`config.mk`:
```
export PLATFORM = ihp-sg13g2
export DESIGN_NAME = idel_train_block_flat
export DESIGN_NICKNAME = d
export VERILOG_FILES = /design/src/rtl/aimc_lib.sv /design/src/rtl/idel_train_block_if.sv /design/src/rtl/idel_line_pipe.sv /design/src/rtl/idel_train_block.sv /design/src/flat_wrapper.sv
export SDC_FILE = /design/constraint.sdc
export NUM_CORES = 2
export LEC_CHECK = 0
export BUFFER_PORTS_ARGS = -buffer_cell sg13g2_buf_2
export CORE_ASPECT_RATIO = 1.1
export CORE_UTILIZATION = 60
export DETAILED_ROUTE_END_ITERATION = 10
export HOLD_SLACK_MARGIN = 0.06
export PLACE_DENSITY = 0.86
export SLEW_MARGIN = 20
export SYNTH_ARGS = -nofsm -noshare
export SYNTH_HDL_FRONTEND = slang
export SYNTH_SLANG_ARGS = --single-unit
export TNS_END_PERCENT = 100
```
`constraint.sdc`:
```
create_clock -name clk_div -period 3.8 [get_ports clk_div]
set_clock_uncertainty 0.15 [all_clocks]
set_input_delay 0.57 -clock clk_div [delete_from_list [all_inputs] [get_ports clk_div]]
set_output_delay 0.57 -clock clk_div [all_outputs]
set_load 0.1 [all_outputs]
```
`src/rtl/aimc_lib.sv`:
```
// Shared definitions for the read-data capture path: training FSM states,
// default geometry and the delay-width helper.
package aimc_lib;

    typedef enum logic [2:0] {
        IDLE,
        SETTLE,
        CHECK,
        UPDATE,
        DONE
    } train_state_t;

    localparam int IDEL_SER     = 8;
    localparam int IDEL_MAX_DEL = 16;

    function automatic int idel_del_w(input int max_del);
        return $clog2(max_del);
    endfunction

endpackage

```
`src/rtl/idel_train_block_if.sv`:
```
// Beat bus between the byte-group RX FIFOs (master) and the capture block (slave).
interface idel_train_block_if #(
    parameter int LINES = 16,
    parameter int SER   = 8
);
    logic                   rx_valid;
    logic [LINES*SER-1:0]   rx_q;
    logic [LINES*SER-1:0]   phy_dout;
    logic                   phy_dout_vld;

    modport master (
        output rx_valid,
        output rx_q,
        input  phy_dout,
        input  phy_dout_vld
    );

    modport slave (
        input  rx_valid,
        input  rx_q,
        output phy_dout,
        output phy_dout_vld
    );
endinterface

```
`src/rtl/idel_line_pipe.sv`:
```
// One DQ line: beat history, two bit-granular delay taps (data path and
// training comparison path) and their output registers.
module idel_line_pipe #(
    parameter int SER     = 8,
    parameter int MAX_DEL = 16,
    parameter int DW      = 4
) (
    input  logic            clk_div,
    input  logic            rst_div,
    input  logic            rx_valid,
    input  logic [SER-1:0]  rx_q,
    input  logic [DW-1:0]   eff_del,
    input  logic [DW-1:0]   cand_del,
    output logic [SER-1:0]  dout,
    output logic [SER-1:0]  cmp_dout
);
    localparam int PIPE = MAX_DEL / SER + 1;
    localparam int HW   = (PIPE - 1) * SER;

    logic [HW-1:0]         hist_q, hist_d;
    logic [SER-1:0]        dout_q, dout_d;
    logic [SER-1:0]        cmp_q, cmp_d;
    logic [PIPE*SER-1:0]   window;

    // Oldest bit sits at window[0]; delay d selects the SER bits starting d before the current beat.
    assign window = {rx_q, hist_q};

    always_comb begin
        hist_d = hist_q;
        dout_d = dout_q;
        cmp_d  = cmp_q;
        if (rx_valid) begin
            hist_d = window[PIPE*SER-1:SER];
            dout_d = SER'(window >> (HW - 32'(eff_del)));
            cmp_d  = SER'(window >> (HW - 32'(cand_del)));
        end
    end

    always_ff @(posedge clk_div) begin
        if (rst_div) begin
            hist_q <= '0;
            dout_q <= '0;
            cmp_q  <= '0;
        end else begin
            hist_q <= hist_d;
            dout_q <= dout_d;
            cmp_q  <= cmp_d;
        end
    end

    assign dout     = dout_q;
    assign cmp_dout = cmp_q;
endmodule

```
`src/rtl/idel_train_block.sv`:
```
// Read-data capture with per-line coarse delay and a hardware read-training
// engine that locks the smallest delay reproducing train_pattern.
module idel_train_block
    import aimc_lib::*;
#(
    parameter int LINES    = 16,
    parameter int SER      = IDEL_SER,
    parameter int MAX_DEL  = IDEL_MAX_DEL,
    parameter int MATCH_N  = 8,
    parameter int SETTLE_N = 4,
    localparam int DW      = idel_del_w(MAX_DEL)
) (
    input  logic                  clk_div,
    input  logic                  rst_div,
    idel_train_block_if.slave     dq,
    input  logic                  param_ovrd,
    input  logic [LINES*DW-1:0]   param_io_in_del,
    input  logic                  train_start,
    input  logic [SER-1:0]        train_pattern,
    output logic                  train_busy,
    output logic                  train_done,
    output logic                  train_fail,
    output logic [LINES-1:0]      line_fail,
    output logic [LINES*DW-1:0]   trained_del
);
    localparam int MW = $clog2(MATCH_N + 1);
    localparam int CW = $clog2(MATCH_N + SETTLE_N + 2);

    train_state_t               state_q, state_d;
    logic [CW-1:0]              beat_cnt_q, beat_cnt_d;
    logic [LINES-1:0][DW-1:0]   cand_del_q, cand_del_d;
    logic [LINES-1:0][DW-1:0]   trained_del_q, trained_del_d;
    logic [LINES-1:0][DW-1:0]   eff_del;
    logic [LINES-1:0][MW-1:0]   match_cnt_q, match_cnt_d;
    logic [LINES-1:0]           lock_q, lock_d;
    logic [LINES-1:0]           line_fail_q, line_fail_d;
    logic [LINES-1:0]           seen_mm_q, seen_mm_d;
    logic                       busy_q, busy_d, done_q, done_d, fail_q, fail_d;
    logic                       vld_q, vld_d;
    logic [LINES-1:0][SER-1:0]  dout_w, cmp_w;

    always_comb begin
        for (int l = 0; l < LINES; l++) begin
            eff_del[l] = param_ovrd ? param_io_in_del[l*DW +: DW] : cand_del_q[l];
        end
    end

    for (genvar l = 0; l < LINES; l++) begin : g_line
        idel_line_pipe #(.SER(SER), .MAX_DEL(MAX_DEL), .DW(DW)) u_pipe (
            .clk_div  (clk_div),
            .rst_div  (rst_div),
            .rx_valid (dq.rx_valid),
            .rx_q     (dq.rx_q[l*SER +: SER]),
            .eff_del  (eff_del[l]),
            .cand_del (cand_del_q[l]),
            .dout     (dout_w[l]),
            .cmp_dout (cmp_w[l])
        );
    end

    always_comb begin
        state_d       = state_q;
        beat_cnt_d    = beat_cnt_q;
        cand_del_d    = cand_del_q;
        trained_del_d = trained_del_q;
        match_cnt_d   = match_cnt_q;
        lock_d        = lock_q;
        line_fail_d   = line_fail_q;
        seen_mm_d     = seen_mm_q;
        busy_d        = busy_q;
        done_d        = done_q;
        fail_d        = fail_q;
        vld_d         = dq.rx_valid;
        unique case (state_q)
            IDLE: begin
                if (train_start) begin
                    cand_del_d  = '0;
                    lock_d      = '0;
                    line_fail_d = '0;
                    done_d      = 1'b0;
                    fail_d      = 1'b0;
                    busy_d      = 1'b1;
                    beat_cnt_d  = '0;
                    state_d     = SETTLE;
                end
            end
            SETTLE: begin
                if (vld_q) begin
                    if (beat_cnt_q == CW'(SETTLE_N - 1)) begin
                        beat_cnt_d  = '0;
                        match_cnt_d = '0;
                        seen_mm_d   = '0;
                        state_d     = CHECK;
                    end else begin
                        beat_cnt_d = beat_cnt_q + 1'b1;
                    end
                end
            end
            CHECK: begin
                // A window ends early once every still-open line has either locked or shown a mismatch.
                if (vld_q) begin
                    for (int l = 0; l < LINES; l++) begin
                        if (!lock_q[l] && !line_fail_q[l]) begin
                            if (cmp_w[l] == train_pattern) begin
                                match_cnt_d[l] = match_cnt_q[l] + 1'b1;
                                if (match_cnt_q[l] == MW'(MATCH_N - 1)) lock_d[l] = 1'b1;
                            end else begin
                                match_cnt_d[l] = '0;
                                seen_mm_d[l]   = 1'b1;
                            end
                        end
                    end
                    beat_cnt_d = beat_cnt_q + 1'b1;
                    if ((&(lock_d | line_fail_q | seen_mm_d)) || (beat_cnt_q == CW'(MATCH_N)))
                        state_d = UPDATE;
                end
            end
            UPDATE: begin
                for (int l = 0; l < LINES; l++) begin
                    if (!lock_q[l] && !line_fail_q[l]) begin
                        if (cand_del_q[l] == DW'(MAX_DEL - 1)) line_fail_d[l] = 1'b1;
                        else cand_del_d[l] = cand_del_q[l] + 1'b1;
                    end
                end
                beat_cnt_d = '0;
                state_d    = (&(lock_q | line_fail_d)) ? DONE : SETTLE;
            end
            DONE: begin
                trained_del_d = cand_del_q;
                done_d        = 1'b1;
                fail_d        = |line_fail_q;
                busy_d        = 1'b0;
                state_d       = IDLE;
            end
            default: state_d = IDLE;
        endcase
    end

    always_ff @(posedge clk_div) begin
        if (rst_div) begin
            state_q       <= IDLE;
            beat_cnt_q    <= '0;
            cand_del_q    <= '0;
            trained_del_q <= '0;
            match_cnt_q   <= '0;
            lock_q        <= '0;
            line_fail_q   <= '0;
            seen_mm_q     <= '0;
            busy_q        <= 1'b0;
            done_q        <= 1'b0;
            fail_q        <= 1'b0;
            vld_q         <= 1'b0;
        end else begin
            state_q       <= state_d;
            beat_cnt_q    <= beat_cnt_d;
            cand_del_q    <= cand_del_d;
            trained_del_q <= trained_del_d;
            match_cnt_q   <= match_cnt_d;
            lock_q        <= lock_d;
            line_fail_q   <= line_fail_d;
            seen_mm_q     <= seen_mm_d;
            busy_q        <= busy_d;
            done_q        <= done_d;
            fail_q        <= fail_d;
            vld_q         <= vld_d;
        end
    end

    assign dq.phy_dout     = dout_w;
    assign dq.phy_dout_vld = vld_q;
    assign train_busy      = busy_q;
    assign train_done      = done_q;
    assign train_fail      = fail_q;
    assign line_fail       = line_fail_q;
    assign trained_del     = trained_del_q;
endmodule

```
`src/flat_wrapper.sv`:
```
// flat-port wrapper written by rule: the top's interface ports become plain ports
module idel_train_block_flat import aimc_lib::*;
#(
    parameter int LINES    = 16,
    parameter int SER      = IDEL_SER,
    parameter int MAX_DEL  = IDEL_MAX_DEL,
    parameter int MATCH_N  = 8,
    parameter int SETTLE_N = 4,
    localparam int DW      = idel_del_w(MAX_DEL)
)
  (clk_div, rst_div, param_ovrd, param_io_in_del, train_start, train_pattern, train_busy, train_done, train_fail, line_fail, trained_del, dq_rx_valid, dq_rx_q, dq_phy_dout, dq_phy_dout_vld);
  idel_train_block_if #(.LINES(LINES), .SER(SER)) dq_i ();
  input  logic clk_div;
  input  logic rst_div;
  input  logic param_ovrd;
  input  logic [LINES*DW-1:0] param_io_in_del;
  input  logic train_start;
  input  logic [SER-1:0] train_pattern;
  output logic train_busy;
  output logic train_done;
  output logic train_fail;
  output logic [LINES-1:0] line_fail;
  output logic [LINES*DW-1:0] trained_del;
  input wire logic [$bits(dq_i.rx_valid)-1:0] dq_rx_valid;
  input wire logic [$bits(dq_i.rx_q)-1:0] dq_rx_q;
  output wire logic [$bits(dq_i.phy_dout)-1:0] dq_phy_dout;
  output wire logic [$bits(dq_i.phy_dout_vld)-1:0] dq_phy_dout_vld;
  assign dq_i.rx_valid = dq_rx_valid;
  assign dq_i.rx_q = dq_rx_q;
  assign dq_phy_dout = dq_i.phy_dout;
  assign dq_phy_dout_vld = dq_i.phy_dout_vld;
  idel_train_block #(.LINES(LINES), .SER(SER), .MAX_DEL(MAX_DEL), .MATCH_N(MATCH_N), .SETTLE_N(SETTLE_N)) u_core (.clk_div(clk_div), .rst_div(rst_div), .dq(dq_i), .param_ovrd(param_ovrd), .param_io_in_del(param_io_in_del), .train_start(train_start), .train_pattern(train_pattern), .train_busy(train_busy), .train_done(train_done), .train_fail(train_fail), .line_fail(line_fail), .trained_del(trained_del));
endmodule
```
`ihp-sg13g2_excerpts/config.mk`:
```
# Excerpt of ihp-sg13g2/config.mk
# A value set with ?= is a default, which the design's own settings replace.
export DONT_USE_CELLS += \
sg13g2_lgcp_1 \
sg13g2_sighold \
sg13g2_slgcp_1 \
sg13g2_dfrbp_2
export CORE_MARGIN ?= 17.5
export PLACE_DENSITY ?= 0.65
export MIN_ROUTING_LAYER    ?= Metal2
export MAX_ROUTING_LAYER    ?= Metal5
```
`ihp-sg13g2_excerpts/tech.lef`:
```
# Excerpt of ihp-sg13g2/lef/sg13g2_tech.lef
LAYER Metal1
  TYPE ROUTING ;
  DIRECTION HORIZONTAL ;
  PITCH 0.42 ;
  WIDTH 0.16 ;
END Metal1
LAYER Metal2
  TYPE ROUTING ;
  DIRECTION VERTICAL ;
  PITCH 0.48 ;
  WIDTH 0.20 ;
END Metal2
LAYER Metal3
  TYPE ROUTING ;
  DIRECTION HORIZONTAL ;
  PITCH 0.42 ;
  WIDTH 0.20 ;
END Metal3
LAYER Metal4
  TYPE ROUTING ;
  DIRECTION VERTICAL ;
  PITCH 0.48 ;
  WIDTH 0.20 ;
END Metal4
LAYER Metal5
  TYPE ROUTING ;
  DIRECTION HORIZONTAL ;
  PITCH 0.42 ;
  WIDTH 0.20 ;
END Metal5
# Excerpt of ihp-sg13g2/lef/sg13g2_stdcell.lef
SITE CoreSite
  CLASS CORE ;
  SIZE 0.48 BY 3.78 ;
END CoreSite
```
`ihp-sg13g2_excerpts/setRC.tcl`:
```
# Excerpt of ihp-sg13g2/setRC.tcl
# Resistance in kohm and capacitance in pF, per um of wire. Final timing uses extracted values instead.
set_layer_rc -layer Metal2 -resistance 2.53519E-03 -capacitance 1.69121E-04
set_layer_rc -layer Metal3 -resistance 1.54329E-03 -capacitance 1.82832E-04
set_layer_rc -layer Metal4 -resistance 6.31424E-04 -capacitance 1.66454E-04
set_layer_rc -layer Metal5 -resistance 6.84051E-04 -capacitance 8.57431E-05
set_wire_rc -signal -resistance 2.07259E-03 -capacitance 1.73072E-04
set_wire_rc -clock -resistance 2.48603E-03 -capacitance 1.44812E-04
```
`ihp-sg13g2_excerpts/cells.lib`:
```
/* Excerpt of the cell library that the flow read, with its values unchanged. It holds, for a
   selection of cell families, the type with the most total area after synthesis. Some cells of the
   worst setup path after synthesis are included. Some of that path's arcs have their delay table,
   with only the index points near the path's slews and loads. Of an arc's conditions, only those
   that set its delay on the path are kept. The other tables are samples, cut to their first index
   points. Other cells, attributes and tables are omitted. */
/* ihp-sg13g2/lib/sg13g2_stdcell_typ_1p20V_25C.lib */
library (sg13g2_stdcell_typ_1p20V_25C) {
  delay_model : table_lookup;
  capacitive_load_unit (1,pf);
  leakage_power_unit : "1pW";
  time_unit : "1ns";
  voltage_unit : "1V";
  input_threshold_pct_fall : 50;
  input_threshold_pct_rise : 50;
  nom_temperature : 25;
  nom_voltage : 1.2;
  output_threshold_pct_fall : 50;
  output_threshold_pct_rise : 50;
  slew_lower_threshold_pct_fall : 20;
  slew_lower_threshold_pct_rise : 20;
  slew_upper_threshold_pct_fall : 80;
  slew_upper_threshold_pct_rise : 80;
  operating_conditions (sg13g2_stdcell_typ_1p20V_25C) {
    process : 1;
    temperature : 25;
    voltage : 1.2;
  }
  power_lut_template (POWER_7x7ds1) {
    variable_1 : input_transition_time;
    variable_2 : total_output_net_capacitance;
  }
  lu_table_template (TIMING_DELAY_7x7ds1) {
    variable_1 : input_net_transition;
    variable_2 : total_output_net_capacitance;
  }
  power_lut_template (passive_POWER_7x1ds1) {
    variable_1 : input_transition_time;
  }
  cell (sg13g2_a21oi_1) {
    area : 9.072;
    cell_leakage_power : 114.477;
    pin (Y) {
      direction : "output";
      function : "!((A1*A2)+B1)";
      max_capacitance : 0.3;
    }
    pin (A1) {
      direction : "input";
      capacitance : 0.00301392;
    }
    pin (A2) {
      direction : "input";
      capacitance : 0.00304949;
    }
    pin (B1) {
      direction : "input";
      capacitance : 0.00287829;
    }
  }
  cell (sg13g2_a22oi_1) {
    area : 10.8486;
    pin (Y) {
      direction : "output";
      function : "!((A1*A2)+(B1*B2))";
      max_capacitance : 0.3;
      timing () {
        related_pin : "B1";
        timing_sense : negative_unate;
        timing_type : combinational;
        when : "(A1 * !A2)";
        cell_rise (TIMING_DELAY_7x7ds1) {
          index_1 ("0.0186, 0.0966");
          index_2 ("0.001, 0.0234");
          values ( \
            "0.0570122, 0.189285", \
            "0.0875936, 0.225227" \
          );
        }
      }
    }
    pin (A1) {
      direction : "input";
      capacitance : 0.00310361;
    }
    pin (A2) {
      direction : "input";
      capacitance : 0.00309569;
    }
    pin (B1) {
      direction : "input";
      capacitance : 0.00303787;
    }
    pin (B2) {
      direction : "input";
      capacitance : 0.00301539;
    }
  }
  cell (sg13g2_buf_16) {
    area : 45.36;
    pin (X) {
      direction : "output";
      function : "A";
      max_capacitance : 4.8;
      timing () {
        related_pin : "A";
        timing_sense : positive_unate;
        timing_type : combinational;
        cell_fall (TIMING_DELAY_7x7ds1) {
          index_1 ("0.0186, 0.0966");
          index_2 ("0.001, 0.3744, 0.624");
          values ( \
            "0.0631229, 0.12956, 0.165312", \
            "0.100157, 0.167888, 0.203552" \
          );
        }
      }
    }
    pin (A) {
      direction : "input";
      capacitance : 0.0170499;
    }
  }
  cell (sg13g2_dfrbpq_1) {
    area : 48.9888;
    cell_leakage_power : 510.516;
    pin (Q) {
      direction : "output";
      function : "IQ";
      max_capacitance : 0.3;
    }
    pin (CLK) {
      direction : "input";
      capacitance : 0.00276968;
      internal_power () {
        rise_power (passive_POWER_7x1ds1) {
          index_1 ("0.0186, 0.0966");
          values ( \
            "0.0110468, 0.0106605" \
          );
        }
      }
    }
    pin (D) {
      direction : "input";
      capacitance : 0.00141962;
    }
    pin (RESET_B) {
      direction : "input";
      capacitance : 0.00508666;
    }
    ff (IQ,IQN) {
      clear : "RESET_B'";
      clocked_on : "CLK";
      next_state : "D";
    }
  }
  cell (sg13g2_inv_1) {
    area : 5.4432;
    pin (Y) {
      direction : "output";
      function : "!(A)";
      max_capacitance : 0.3;
      timing () {
        related_pin : "A";
        timing_sense : negative_unate;
        timing_type : combinational;
        cell_fall (TIMING_DELAY_7x7ds1) {
          index_1 ("0.0186, 0.0966");
          index_2 ("0.001, 0.0234, 0.039");
          values ( \
            "0.0198838, 0.0721482, 0.106608", \
            "0.0396842, 0.11785, 0.155482" \
          );
        }
      }
    }
    pin (A) {
      direction : "input";
      capacitance : 0.00286745;
    }
  }
  cell (sg13g2_mux2_1) {
    area : 18.144;
    pin (X) {
      direction : "output";
      function : "(!S*A0)+(S*A1)";
      max_capacitance : 0.3;
      timing () {
        related_pin : "A1";
        timing_sense : positive_unate;
        timing_type : combinational;
        cell_fall (TIMING_DELAY_7x7ds1) {
          index_1 ("0.0186, 0.0966");
          index_2 ("0.001, 0.0234");
          values ( \
            "0.0969935, 0.171768", \
            "0.128675, 0.204437" \
          );
        }
      }
      timing () {
        related_pin : "S";
        timing_sense : negative_unate;
        timing_type : combinational;
        when : "(A0 * !A1)";
        cell_rise (TIMING_DELAY_7x7ds1) {
          index_1 ("0.0186, 0.0966");
          index_2 ("0.001, 0.0234");
          values ( \
            "0.115562, 0.184804", \
            "0.148863, 0.218209" \
          );
        }
      }
    }
    pin (A0) {
      direction : "input";
      capacitance : 0.00278055;
    }
    pin (A1) {
      direction : "input";
      capacitance : 0.00288461;
    }
    pin (S) {
      direction : "input";
      capacitance : 0.00505031;
    }
  }
  cell (sg13g2_mux4_1) {
    area : 38.1024;
    cell_leakage_power : 464.975;
    pin (X) {
      direction : "output";
      function : "(A0*(!S0*!S1))+(A1*(S0*!S1))+(A2*(!S0*S1))+(A3*(S0*S1))";
      max_capacitance : 0.3;
      timing () {
        related_pin : "S0";
        timing_sense : negative_unate;
        timing_type : combinational;
        when : "(A2 * !A3 * S1)";
        cell_fall (TIMING_DELAY_7x7ds1) {
          index_1 ("0.0186, 0.0966, 0.174");
          index_2 ("0.001, 0.0234, 0.039");
          values ( \
            "0.194835, 0.275779, 0.316005", \
            "0.234428, 0.315231, 0.355565", \
            "0.259685, 0.3404, 0.380296" \
          );
        }
      }
      internal_power () {
        related_pin : "S1";
        rise_power (POWER_7x7ds1) {
          index_1 ("0.0186, 0.0966");
          index_2 ("0.001, 0.0234");
          values ( \
            "0.00743647, 0.00773567", \
            "0.00772987, 0.00809227" \
          );
        }
      }
    }
    pin (A0) {
      direction : "input";
      capacitance : 0.0027824;
    }
    pin (A1) {
      direction : "input";
      capacitance : 0.00275974;
    }
    pin (A2) {
      direction : "input";
      capacitance : 0.00278105;
    }
    pin (A3) {
      direction : "input";
      capacitance : 0.00284281;
    }
    pin (S0) {
      direction : "input";
      capacitance : 0.00824878;
    }
    pin (S1) {
      direction : "input";
      capacitance : 0.00501805;
    }
  }
  cell (sg13g2_nand2_1) {
    area : 7.2576;
    cell_leakage_power : 81.2456;
    pin (Y) {
      direction : "output";
      function : "!(A*B)";
      max_capacitance : 0.3;
    }
    pin (A) {
      direction : "input";
      capacitance : 0.00288593;
    }
    pin (B) {
      direction : "input";
      capacitance : 0.00297812;
    }
  }
}
```
Word level (Yosys, flattened, before mapping). Index checks and enable logic that the tools add are counted.

Add/subtract/negate cells: 65. $mul: 0. Div/mod/pow operators: 0. Order comparisons: 0. Equal/unequal tests: 107. Shifts and indexed selects: 32. Muxes and demuxes: 303. Bitwise operators: 3. Reduce and logical (&&, ||, !) cells: 96.

Operator list (number): >> shifter 24 x 32 -> 8 bit (32); 2-to-1 mux 4 bit (84); 2-to-1 mux 64 bit (4); case mux 64 bit (2 select lines) (2); 2-to-1 mux 1 bit (194); subtractor 5 x 4 -> 6 bit (first input constant) (32); adder 4 x 1 -> 4 bit (second input constant) (33); == test 8 bit (16); case mux 16 bit (2 select lines) (3); AND reduction 5 bit (17); 2-to-1 mux 16 bit (5); inequality test 2 x 1 -> 1 bit (second input constant) (36); AND reduction 4 bit (18); == test 4 bit (second input constant) (17); == test 4 x 3 -> 1 bit (second input constant) (16); OR 16 bit (3); inequality test 2 bit (second input constant) (17); zero test 1 bit (32); AND reduction 16 bit (2); 2-to-1 mux 3 bit (6); logical AND 1 bit (16); case mux 4 bit (4 select lines) (1); OR reduction 16 bit (1); case mux 3 bit (4 select lines) (1); other kinds (11) (18).

Bits in registers: 763. Bits in latches: 0. Memory bits (writable): 0. Bits in read-only memories: 0. Input port bits: 205. Output and inout bits: 212. Word-level logic and storage cells: 711. Memories: 0.

Logic depth before layout (Yosys ltp).
Depth after elaboration: 13. Mapped depth: 13. Depth with buffers taken out: 7.

Hierarchy. From an unflattened synthesis, not the netlist that was laid out.

Cell total of the unflattened synthesis: 8885. Area total of the unflattened synthesis: 132106.1 um^2.

By module, submodules not included: idel_line_pipe (times used 16, cells each 443, area each 6484.2 um^2, seq. area each 1518.7 um^2); idel_train_block (times used 1, cells each 1797, area each 28358.7 um^2, seq. area each 12296.2 um^2).

Least setup slack after synthesis. Ideal clock, no wire load.

Path type: input to register. Start: input port param_ovrd. End: register u_core.g_line[6].u_pipe.dout_q[3]. Library setup time: 0.119 ns. Arrival time: 1.791 ns. Data required time: 3.531 ns. Setup slack: 1.740 ns. Stages: 11. Buffers on the path: 5. Cells stage by stage: buf_16 buf_16 buf_16 mux2_1 buf_2 buf_8 mux4_1 mux2_1 mux4_1 a22oi_1 inv_1.

Word-level cells in the longest chain between the ends: 3.

RTL lines: start: declaration (RTL line flat_wrapper.sv:15) `input logic param_ovrd;`; 2-to-1 mux 4 bit (RTL line idel_train_block.sv:44) `eff_del[l] = param_ovrd ? param_io_in_del[l*DW +: DW] : cand_del_q[l];`; subtractor 5 x 4 -> 6 bit (RTL line idel_line_pipe.sv:34) `dout_d = SER'(window >> (HW - 32'(eff_del)));`; >> shifter 24 x 32 -> 8 bit (RTL line idel_line_pipe.sv:34); end signal: assignment (RTL line idel_line_pipe.sv:46) `dout_q <= dout_d;`; end: declaration (RTL line idel_line_pipe.sv:21) `logic [SER-1:0] dout_q, dout_d;`.

No other way between the ends. A chain may end at the register's enable or synchronous reset.

Worst setup path after layout.
Start: input port param_ovrd. End: register u_core.g_line[5].u_pipe.dout_q[6].

Word-level cells in the longest chain between the ends: 3.

RTL lines (RTL line): 2-to-1 mux 4 bit (idel_train_block.sv:44); subtractor 5 x 4 -> 6 bit (idel_line_pipe.sv:34); >> shifter 24 x 32 -> 8 bit (idel_line_pipe.sv:34); end signal: assignment (idel_line_pipe.sv:46); end: declaration (idel_line_pipe.sv:21).

No other way between the ends.

Use of the excerpt's cells after synthesis.
Instances and area: dfrbpq_1 (number 759, area of all instances 37182.5 um^2); mux4_1 (number 647, area of all instances 24652.3 um^2); a21oi_1 (number 819, area of all instances 7430.0 um^2); nand2_1 (number 946, area of all instances 6865.7 um^2); mux2_1 (number 378, area of all instances 6858.4 um^2); a22oi_1 (number 135, area of all instances 1464.6 um^2); inv_1 (number 138, area of all instances 751.2 um^2); buf_16 (number 6, area of all instances 272.2 um^2); other types (31) (number 3876, area of all instances 37674.2 um^2); total (number 7704, area of all instances 123150.9 um^2).

Slew, load and delay along the worst setup path after synthesis. Ideal clock, no wire load.

Path type: input to register. Arrival at the input port: 0.5700 ns.

Arcs: buf_16 (pins A to X, transitions fall to fall, input transition 0.0000 ns, fanout 4, output load 0.0352 pF, cell delay 0.0604 ns); buf_16 (pins A to X, transitions fall to fall, input transition 0.0220 ns, fanout 10, output load 0.0770 pF, cell delay 0.0782 ns); buf_16 (pins A to X, transitions fall to fall, input transition 0.0303 ns, fanout 10, output load 0.0513 pF, cell delay 0.0777 ns); mux2_1 (pins S to X, transitions fall to rise, input transition 0.0259 ns, fanout 1, output load 0.0027 pF, cell delay 0.1238 ns); buf_2 (pins A to X, transitions rise to rise, input transition 0.0298 ns, fanout 3, output load 0.0272 pF, cell delay 0.1017 ns); buf_8 (pins A to X, transitions rise to rise, input transition 0.0663 ns, fanout 10, output load 0.0983 pF, cell delay 0.1174 ns); mux4_1 (pins S0 to X, transitions rise to fall, input transition 0.0628 ns, fanout 3, output load 0.0084 pF, cell delay 0.2440 ns); mux2_1 (pins A1 to X, transitions fall to fall, input transition 0.0550 ns, fanout 2, output load 0.0055 pF, cell delay 0.1268 ns); mux4_1 (pins A0 to X, transitions fall to fall, input transition 0.0429 ns, fanout 1, output load 0.0029 pF, cell delay 0.1768 ns); a22oi_1 (pins B1 to Y, transitions fall to rise, input transition 0.0382 ns, fanout 1, output load 0.0029 pF, cell delay 0.0762 ns); inv_1 (pins A to Y, transitions rise to fall, input transition 0.0835 ns, fanout 1, output load 0.0014 pF, cell delay 0.0378 ns).

Arrival time: 1.7908 ns. Data required time: 3.5309 ns. Setup slack: 1.7401 ns.

==> flow_metrics.env <==
export IMPL_rsz0062_at_grt="no"
export IMPL_fin_setup_tns_ns=0
export IMPL_startpoint_type="primary input"
export IMPL_syn_area_um2=123000
export IMPL_post_route_drc_count=0
export IMPL_cts_tree="built"
export IMPL_grt_usage=0.153
export IMPL_antenna_found_initial=3
export IMPL_use_metal3=0.218
export IMPL_num_vias=63764
export IMPL_wire_per_inst_um=33.3
export IMPL_grt_first_pass_wirelength_um=440000
export IMPL_synth_distinct_cells=39
export IMPL_drtAntennaViolNets=0
export IMPL_p_leak_nw=5250
export IMPL_clockBufferDepth=3
export IMPL_busiest_layer="Metal2"
export IMPL_overflow=0
export IMPL_critical_path_class="in2reg"
export IMPL_ys_top_cells_by_count="nand2_1 (946), a21oi_1 (819), dfrbpq_1 (759)"
export IMPL_ctsHtreeMaxLevel=4
export IMPL_die_w_um=467
export IMPL_slew_viol_final=0
export IMPL_fin_crit_ns=2.72
export IMPL_drive_gt1_frac=0.0687
export IMPL_numCtsBuffers=112
export IMPL_ys_flop_type="dfrbpq_1"
export IMPL_final_area_um2=132000
export IMPL_dieArea_um2=238000
export IMPL_avgSynthCellArea_um2=16.0
export IMPL_cts_hold_buf=0
export IMPL_dp_slack_ns=0.740
export IMPL_initial_core_util=0.604
export IMPL_row_count=125
export IMPL_end_kind="flop"
export IMPL_taps=0
export IMPL_wirelength_um=293000
export IMPL_ctsResizeCount=0
export IMPL_cts_root_buffer="buf_16"
export IMPL_clkTransAtPathRegs_ns=0.03
export IMPL_placed_cell_area_um2=127000
export IMPL_dr_pass1_iters=5
export IMPL_synthToLayoutAreaGrowth_pct=7.53
export IMPL_grt_pass1_vias=59292
export IMPL_required_ns=3.88
export IMPL_drv_fanout=1
export IMPL_yosysTopAreaCell="dfrbpq_1"
export IMPL_numClockSinks=759
export IMPL_hold_viol_final=0
export IMPL_ys_warn_count=1
export IMPL_vias_per_cell=7.26
export IMPL_synth_area_leaders="dfrbpq_1 (30%), mux4_1 (20%), a21oi_1 (6.0%)"
export IMPL_maxCapViolCount=0
export IMPL_post_cts_setup_buffer_count=0
export IMPL_worst_skew_pair_late_latency_ns=0.36
export IMPL_core_um2=204000
export IMPL_ys_seq_area_frac=0.302
export IMPL_power_density_nw_per_um2=178
export IMPL_failed_checks="max-fanout violations"
export IMPL_final_util=0.650
export IMPL_syn_inst=7704
export IMPL_place_detailed_hpwl_um=230000
export IMPL_hold_class="reg2reg"
export IMPL_grt_util_metal4=0.0184
export IMPL_fp_dieH_um=510
export IMPL_finalNetCount=8984
export IMPL_io_pins=417
export IMPL_dr_first_iter_drc_count=6165
export IMPL_grt_max_degree=17
export IMPL_antenna_cells=0
export IMPL_netlist_area_leader_share=0.302
export IMPL_io_buffers=416
export IMPL_cp_max_fo=7
export IMPL_layout_setup_ws_ns=1.08
export IMPL_place_gp_congestion=0.564
export IMPL_max_freq_mhz=367
export IMPL_peakVddDrop_uv=4950
export IMPL_slew_headroom=0.775
export IMPL_finalCritPeriodShare=0.717
export IMPL_metal2_usage=0.391
export IMPL_crit_arrival_ns=2.80
export IMPL_status="finished, violations left"
export IMPL_synth_most_common_cell="nand2_1"
export IMPL_synth_seq_cells=759
export IMPL_worstMarginPinSlew_ns=0.563
export IMPL_setup_violations_final=0
==> flip-flops by register name, summed over array words and instances (netlist names), 4 cells and up <==
name	count
u_core.g_line.u_pipe.hist_q	252
u_core.seen_mm_q	16
u_core.trained_del	64
u_core.cand_del_q	64
u_core.lock_q	16
u_core.beat_cnt_q	4
u_core.g_line.u_pipe.dout	128
u_core.line_fail	16
u_core.g_line.u_pipe.cmp_dout	128
u_core.match_cnt_q	64
==> through the flow <==
step                power [mW]  hold WS, ns  std cells
finish                    23.5        0.132       8779
global route              24.2        0.148       8779
CTS                       23.4        0.135       8779
detailed placement        16.7        0.127       8665
global placement          16.5        0.123       8665
floorplan                 15.8        0.122       8462
==> final timing paths <==
kind / from / to / slack (ns) / cells after the start
max: param_ovrd / u_core.g_line[5].u_pipe.dout[6]$_SDFFE_PP0P_ / 1.08 / 11
min: u_core.g_line[0].u_pipe.dout[1]$_SDFFE_PP0P_ / u_core.g_line[0].u_pipe.dout[1]$_SDFFE_PP0P_ / 0.13 / 2
max reg2reg: u_core.cand_del_q[21]$_SDFFE_PP0P_ / u_core.g_line[5].u_pipe.cmp_dout[2]$_SDFFE_PP0P_ / 1.27 / 9
min reg2reg: u_core.g_line[0].u_pipe.dout[1]$_SDFFE_PP0P_ / u_core.g_line[0].u_pipe.dout[1]$_SDFFE_PP0P_ / 0.13 / 2
==> final cells by class <==
type                       count  area [um2]
tie                          759        5510
fill                        9663       71500
clock inverter                 1        5.44
timing repair buffer        1485       11700
multi-input combinational   5522       72200
sequential                   759       37200
clock buffer                 113        5130
inverter                     140         766
==> cell usage in the layout, fill, tap and decap left out, drive strengths merged <==
master  Yosys  final
nor2      700    700
nand3     147    147
dfrbpq    759    759
xnor2     178    178
nand2     951    951
and4        7      7
nand3b     39     39
or3        29     29
a21oi     826    826
a221oi     80     80
a22oi     135    135
buf      1282   1598
inv       140    141
and3       11     11
and2       81     81
o21ai     498    498
a21o       78     78
nor2b     124    124
nor4       69     69
or4         9      9
tiehi       1    759
xor2       14     14
nand4      90     90
nor3      229    229
mux4      647    647
or2        72     72
mux2      379    379
nand2b    129    129
==> logic make-up (layout without fill, tap and decap cells) <==
logic type / Yosys count / in the layout / synth area share
AO/OA/AOI/OAI: 1617 / 1617 / 0.127
multiplexers: 1026 / 1026 / 0.256
buffers and inverters: 1422 / 1739 / 0.112
AND/OR/NAND/NOR: 2687 / 2687 / 0.180
other: 1 / 759 / 0.0000589
flip-flops: 759 / 759 / 0.302
XOR/XNOR: 192 / 192 / 0.0226
==> power breakdown <==
part / switching [mW] / internal, mW
logic: 2.96 / 2.18
registers: 0.241 / 11.3
clock network: 2.49 / 4.32
==> critical path, cell delays in order <==
cell	delay [ns]
buf_2	0.19
buf_4	0.23
buf_1	0.19
buf_1	0.22
mux2_1	0.28
nor3_1	0.40
xnor2_1	0.23
mux2_1	0.21
a21o_1	0.12
a22oi_1	0.08
a21oi_1	0.08
==> layer usage <==
layer   wire (um)  vias up
Metal1          -    29797
Metal4      29400       98
Metal3     118000     4079
Metal2     144000    29790
Metal5        806        -
Note: power is estimated with default switching activity, not from simulation.
